<file path="config.mk">
export PLATFORM = asap7
export DESIGN_NAME = mcm_frame_addr
export DESIGN_NICKNAME = d
export VERILOG_FILES = /design/src/rtl/mcm_frame_addr.sv
export SDC_FILE = /design/constraint.sdc
export NUM_CORES = 1
export LEC_CHECK = 0
export ABC_AREA = 1
export ABC_CLOCK_PERIOD_IN_PS = 480
export BUFFER_PORTS_ARGS = -buffer_cell BUFx4_ASAP7_75t_R
export CORE_AREA = 1 1 11.3 11.5
export CORNER = WC
export CTS_CLUSTER_SIZE = 40
export DETAILED_ROUTE_END_ITERATION = 16
export DIE_AREA = 0 0 12.3 12.5
export SYNTH_ARGS = -nofsm -noshare
export SYNTH_HDL_FRONTEND = slang
export SYNTH_SLANG_ARGS = --single-unit
</file>
<file path="constraint.sdc">
# times in ps, capacitances in fF
create_clock -name clk -period 480 [get_ports clk]
set_input_delay 120 -clock clk [delete_from_list [all_inputs] [get_ports clk]]
set_output_delay 120 -clock clk [all_outputs]
set_load 5 [all_outputs]
</file>
<file path="src/rtl/mcm_frame_addr.sv">
// mcm_frame_addr: frame-RAM write-address generator for MCM reply frames.
// Synchronises the async byte strobe, counts bytes, ping-pongs banks and flags overflow/timeout.
module mcm_frame_addr #(
  parameter int  ADDR_W      = 8,
  parameter int  FRAME_LEN   = 144,
  parameter int  SYNC_STAGES = 2,
  parameter int  TIMEOUT     = 4095,
  localparam int CNT_W       = $clog2(FRAME_LEN + 1)
) (
  input  logic              clk,
  input  logic              reset,
  input  logic              iRQ,
  input  logic              iVal,
  output logic [ADDR_W-1:0] oAddr,
  output logic              oBank,
  output logic              oWe,
  output logic [CNT_W-1:0]  oCount,
  output logic              oDone,
  output logic              oOvf,
  output logic              oTimeout
);

  localparam int TMR_W = (TIMEOUT > 1) ? $clog2(TIMEOUT) : 1;
  localparam logic [TMR_W-1:0] TMR_LAST = TMR_W'((TIMEOUT > 0) ? TIMEOUT - 1 : 0);
  localparam logic [CNT_W-1:0] CNT_FULL = CNT_W'(FRAME_LEN);

  if (FRAME_LEN > (2 ** ADDR_W)) begin : g_len_chk
    $error("mcm_frame_addr: FRAME_LEN does not fit in one bank of 2**ADDR_W");
  end
  if (SYNC_STAGES < 2) begin : g_sync_chk
    $error("mcm_frame_addr: SYNC_STAGES must be at least 2");
  end

  typedef enum logic [1:0] {
    S_IDLE = 2'd0,
    S_RECV = 2'd1,
    S_DONE = 2'd2,
    S_ERR  = 2'd3
  } state_t;

  state_t              r_state;
  logic [SYNC_STAGES:0] r_sync;
  logic [ADDR_W-1:0]   r_addr;
  logic                r_bank;
  logic                r_we;
  logic                r_last;
  logic [CNT_W-1:0]    r_count;
  logic                r_done;
  logic                r_ovf;
  logic                r_tmo;
  logic [TMR_W-1:0]    r_timer;
  logic                w_rise;
  logic                w_fall;

  // The top flop of the chain is the edge-detect history bit.
  always_ff @(posedge clk or negedge reset) begin
    if (!reset) begin
      r_sync <= '0;
    end else begin
      r_sync <= {r_sync[SYNC_STAGES-1:0], iVal};
    end
  end

  assign w_rise = r_sync[SYNC_STAGES-1] & ~r_sync[SYNC_STAGES];
  assign w_fall = ~r_sync[SYNC_STAGES-1] & r_sync[SYNC_STAGES];

  // The write strobe is shown with the current address; the address steps and the
  // frame-complete decision is applied one cycle later, so oWe only ever appears in RECV.
  always_ff @(posedge clk or negedge reset) begin
    if (!reset) begin
      r_state <= S_IDLE;
      r_addr  <= '0;
      r_bank  <= 1'b0;
      r_we    <= 1'b0;
      r_last  <= 1'b0;
      r_count <= '0;
      r_done  <= 1'b0;
      r_ovf   <= 1'b0;
      r_tmo   <= 1'b0;
      r_timer <= '0;
    end else if (iRQ) begin
      if (r_state == S_DONE) begin
        r_bank <= ~r_bank;
      end
      r_state <= S_RECV;
      r_addr  <= '0;
      r_we    <= 1'b0;
      r_last  <= 1'b0;
      r_count <= '0;
      r_done  <= 1'b0;
      r_ovf   <= 1'b0;
      r_tmo   <= 1'b0;
      r_timer <= '0;
    end else begin
      r_we   <= 1'b0;
      r_last <= 1'b0;
      if (r_we) begin
        r_addr <= r_addr + ADDR_W'(1);
        if (r_last) begin
          r_done  <= 1'b1;
          r_state <= S_DONE;
        end
      end
      case (r_state)
        S_RECV: begin
          if (w_rise || w_fall) begin
            r_timer <= '0;
          end else if ((TIMEOUT != 0) && (r_timer == TMR_LAST) && !r_last) begin
            r_tmo   <= 1'b1;
            r_state <= S_ERR;
          end else begin
            r_timer <= r_timer + TMR_W'(1);
          end
          if (w_rise && (r_count != CNT_FULL)) begin
            r_count <= r_count + CNT_W'(1);
          end
          if (w_fall) begin
            r_we   <= 1'b1;
            r_last <= (r_count == CNT_FULL);
          end
        end
        S_DONE: begin
          r_timer <= '0;
          if (w_rise) begin
            r_ovf <= 1'b1;
          end
        end
        default: begin
          r_timer <= '0;
        end
      endcase
    end
  end

  assign oAddr    = r_addr;
  assign oBank    = r_bank;
  assign oWe      = r_we;
  assign oCount   = r_count;
  assign oDone    = r_done;
  assign oOvf     = r_ovf;
  assign oTimeout = r_tmo;

endmodule

</file>
==> results.cfg <==
[run_status]
status = complete, no violations

[critical_path]
r2r-start = r_state[0]
reg2reg_to = r_timer[11]
path_cells = INVx1 -> BUFx4
cp-endpoint = oCount[5]
slowest_delay_ps = 123
path_class = flop to output port
worst_path_max_delay_cell = DFFASRHQNx1
crit_fanout = 4
cp-end-kind = output port
cp.required_ps = 360
worst_ep_arrival_time_ps = 315
crit_start = oCount[5]
r2r_slack_ps = 96
r2r_cells = 7
startpoint_type = flop

[floorplanning]
ioPinCount = 25
fp.dieArea_um2 = 154
core_area_um2 = 105
rows = 38
initial_core_util_pct = 29.4
dieHeight_um = 12.5
die_w_um = 12.3

[drt]
drt_iter0_drc = 31
vias_per_cell = 5.28
drc_errors = 0
drt_wl_total_um = 472
num_vias = 1879
drtPass1Iterations = 2
m2_length_um = 196
wl_m3_um = 230
wl_per_cell_um = 1.33
antenna_left = 0
dr_wl_m4_um = 33
dr.max_layer_used = M5

[clock_tree]
cts_tree = built
clk_latency_ps = 81
cts_root_buf = BUFx2
cts_hold_buf = 0
cts_setup_buffers = 0
clkTransAtPathRegs_ps = 53
cts_buffers = 5
clockBufferDepth = 2
h-tree-depth = 2
clkSinkCount = 39
post_cts_resized = 0

[sta]
final-hold-violation-count = 0
slew_headroom_pct = 43.9
finalSetupViolations = 0
hold_ws_ps = 44.4
setup_tns_ps = 0
worst_slew_pin_slew_ps = 179
layout_min_cycle_time_ps = 435
clock.fmax_mhz = 2300
finalClockSkew_ps = 10.5
setup_slack_ps = 45.5
rsz0062_at_grt = no
min_period_over_period_pct = 90.5
finalMaxSlewViolations = 0

[global_routing]
grt_use_total_pct = 4.02
grt_pass1_wl_um = 804
grt_max_degree = 40
grt_pass1_vias = 1791
grt.overflow.total = 0

[final_layout]
design_area_um2 = 37.7
n_antenna_cell = 0
area_growth_pct = 21.8
fin_cells = 356
nFillCells = 506
final_layout_size_suffix_gt1_share_pct = 27.5
fin_nets = 283

[yosys]
ys_warn_count = 1
syn-cell-area_um2 = 31.0
netlist_instances = 214
synth.distinct_cells = 27
syn_area_per_cell_um2 = 0.145
ys_ff_latch = 39
synth.yosys.seq_area_share_pct = 47.7

[placed_design]
gp_congestion = 0.511
port_buffers = 24
place_area_um2 = 36.9
dp_cells = 348
dp.final_hpwl_um = 364
place_ws_ps = 85.4

[pwr]
p_per_area_nw_per_um2 = 2750
peakVddDrop_mv = 0.854
leakage_nw = 396

[flow_run]
maxCapViolCount = 0

[hold_path]
holdCritPathClass = primary input to flop
## synth_stat cells, drive strengths merged
cell / count / share of area (%)
OR3: 4 / 1.1
INV: 44 / 6.8
BUF: 4 / 1.2
AND2: 6 / 1.9
OA21: 7 / 2.3
OAI22: 1 / 0.47
NOR3: 5 / 3.0
NOR2: 23 / 7.6
NAND2: 28 / 9.4
AO21: 6 / 1.7
NAND3: 1 / 0.94
AND3: 22 / 6.4
DFFASRHQN: 39 / 48
OAI21: 11 / 4.1
AOI211: 2 / 1.1
TIEHI: 1 / 0.14
XOR2: 1 / 0.52
AOI21: 8 / 3.0
XNOR2: 1 / 0.52
## cells in the final DEF, fill, tap and decap left out, types with 4 or more instances in the layout
cell type,n
INVx1,34
OAI21x1,11
AND3x1,18
NAND2x2,8
NOR2x1,17
AND2x2,5
AOI21x1,8
DFFASRHQNx1,39
TIEHIx1,39
NOR2x2,6
OA21x2,7
AO21x1,6
OR3x1,4
NOR3x1,4
AND3x2,4
BUFx4,24
INVx2,9
NAND2x1,20
BUFx2,5
## metal layers
metal	vias to the layer above	GRT usage, %
M6	0	0
M7	-	0
M3	68	7.86
M5	0	1.02
M1	751	-
M4	14	1.78
M2	1046	9.03
## power breakdown
group          internal [W]  switching [W]
Sequential        0.0000448     0.00000157
Clock             0.0000202      0.0000247
Combinational    0.00000376     0.00000862
## cells by family (layout without fill, tap and decap cells)
kind of cell | after synthesis | count (layout) | synth area share, %
XOR/XNOR | 2 | 2 | 1.04
buffers and inverters | 48 | 76 | 7.95
flip-flops | 39 | 39 | 47.7
AND/OR/NAND/NOR | 89 | 89 | 30.4
AO/OA/AOI/OAI | 35 | 35 | 12.8
other | 1 | 39 | 0.141
## worst min path at each step
stage,start,to,slack [ps],cells past startpoint
floorplan,r_sync[0],r_sync[1],67,1
global placement,r_sync[0],r_sync[1],68,1
detailed placement,r_sync[0],r_sync[1],69,1
CTS,iVal,r_sync[0],42,1
global route,iVal,r_sync[0],37,1
finish,iVal,r_sync[0],44,1
## per-stage QoR
step,util [%],power (W)
5_1_grt,35.9,0.000108
2_1_floorplan,-,0.0000575
4_1_cts,35.9,0.000105
3_5_place_dp,35.1,0.0000608
6_report,35.9,0.000104
3_3_place_gp,35.1,0.0000607
## registers in the layout, indices dropped and copies added (netlist names)
name	cells
oOvf	1
r_last	1
oTimeout	1
oDone	1
oAddr	8
oCount	8
r_sync	3
r_state	2
r_timer	12
oWe	1
oBank	1
## final cells by class
cell class	instances	area (µm²)	area share, %
clock inverter	1	0.0875	0.232
multi-input combinational	126	13.7	36.3
tie	39	1.71	4.52
timing repair buffer	24	2.45	6.49
tap	76	2.22	5.87
sequential	39	14.8	39.2
inverter	44	2.10	5.56
clock buffer	7	0.714	1.89
## critical path: cells and delay by family (launching register included)
family	cells	cell delay, ps
flip-flops	1	123
buffers and inverters	2	113
No activity file was read; power rests on OpenSTA's default activity.
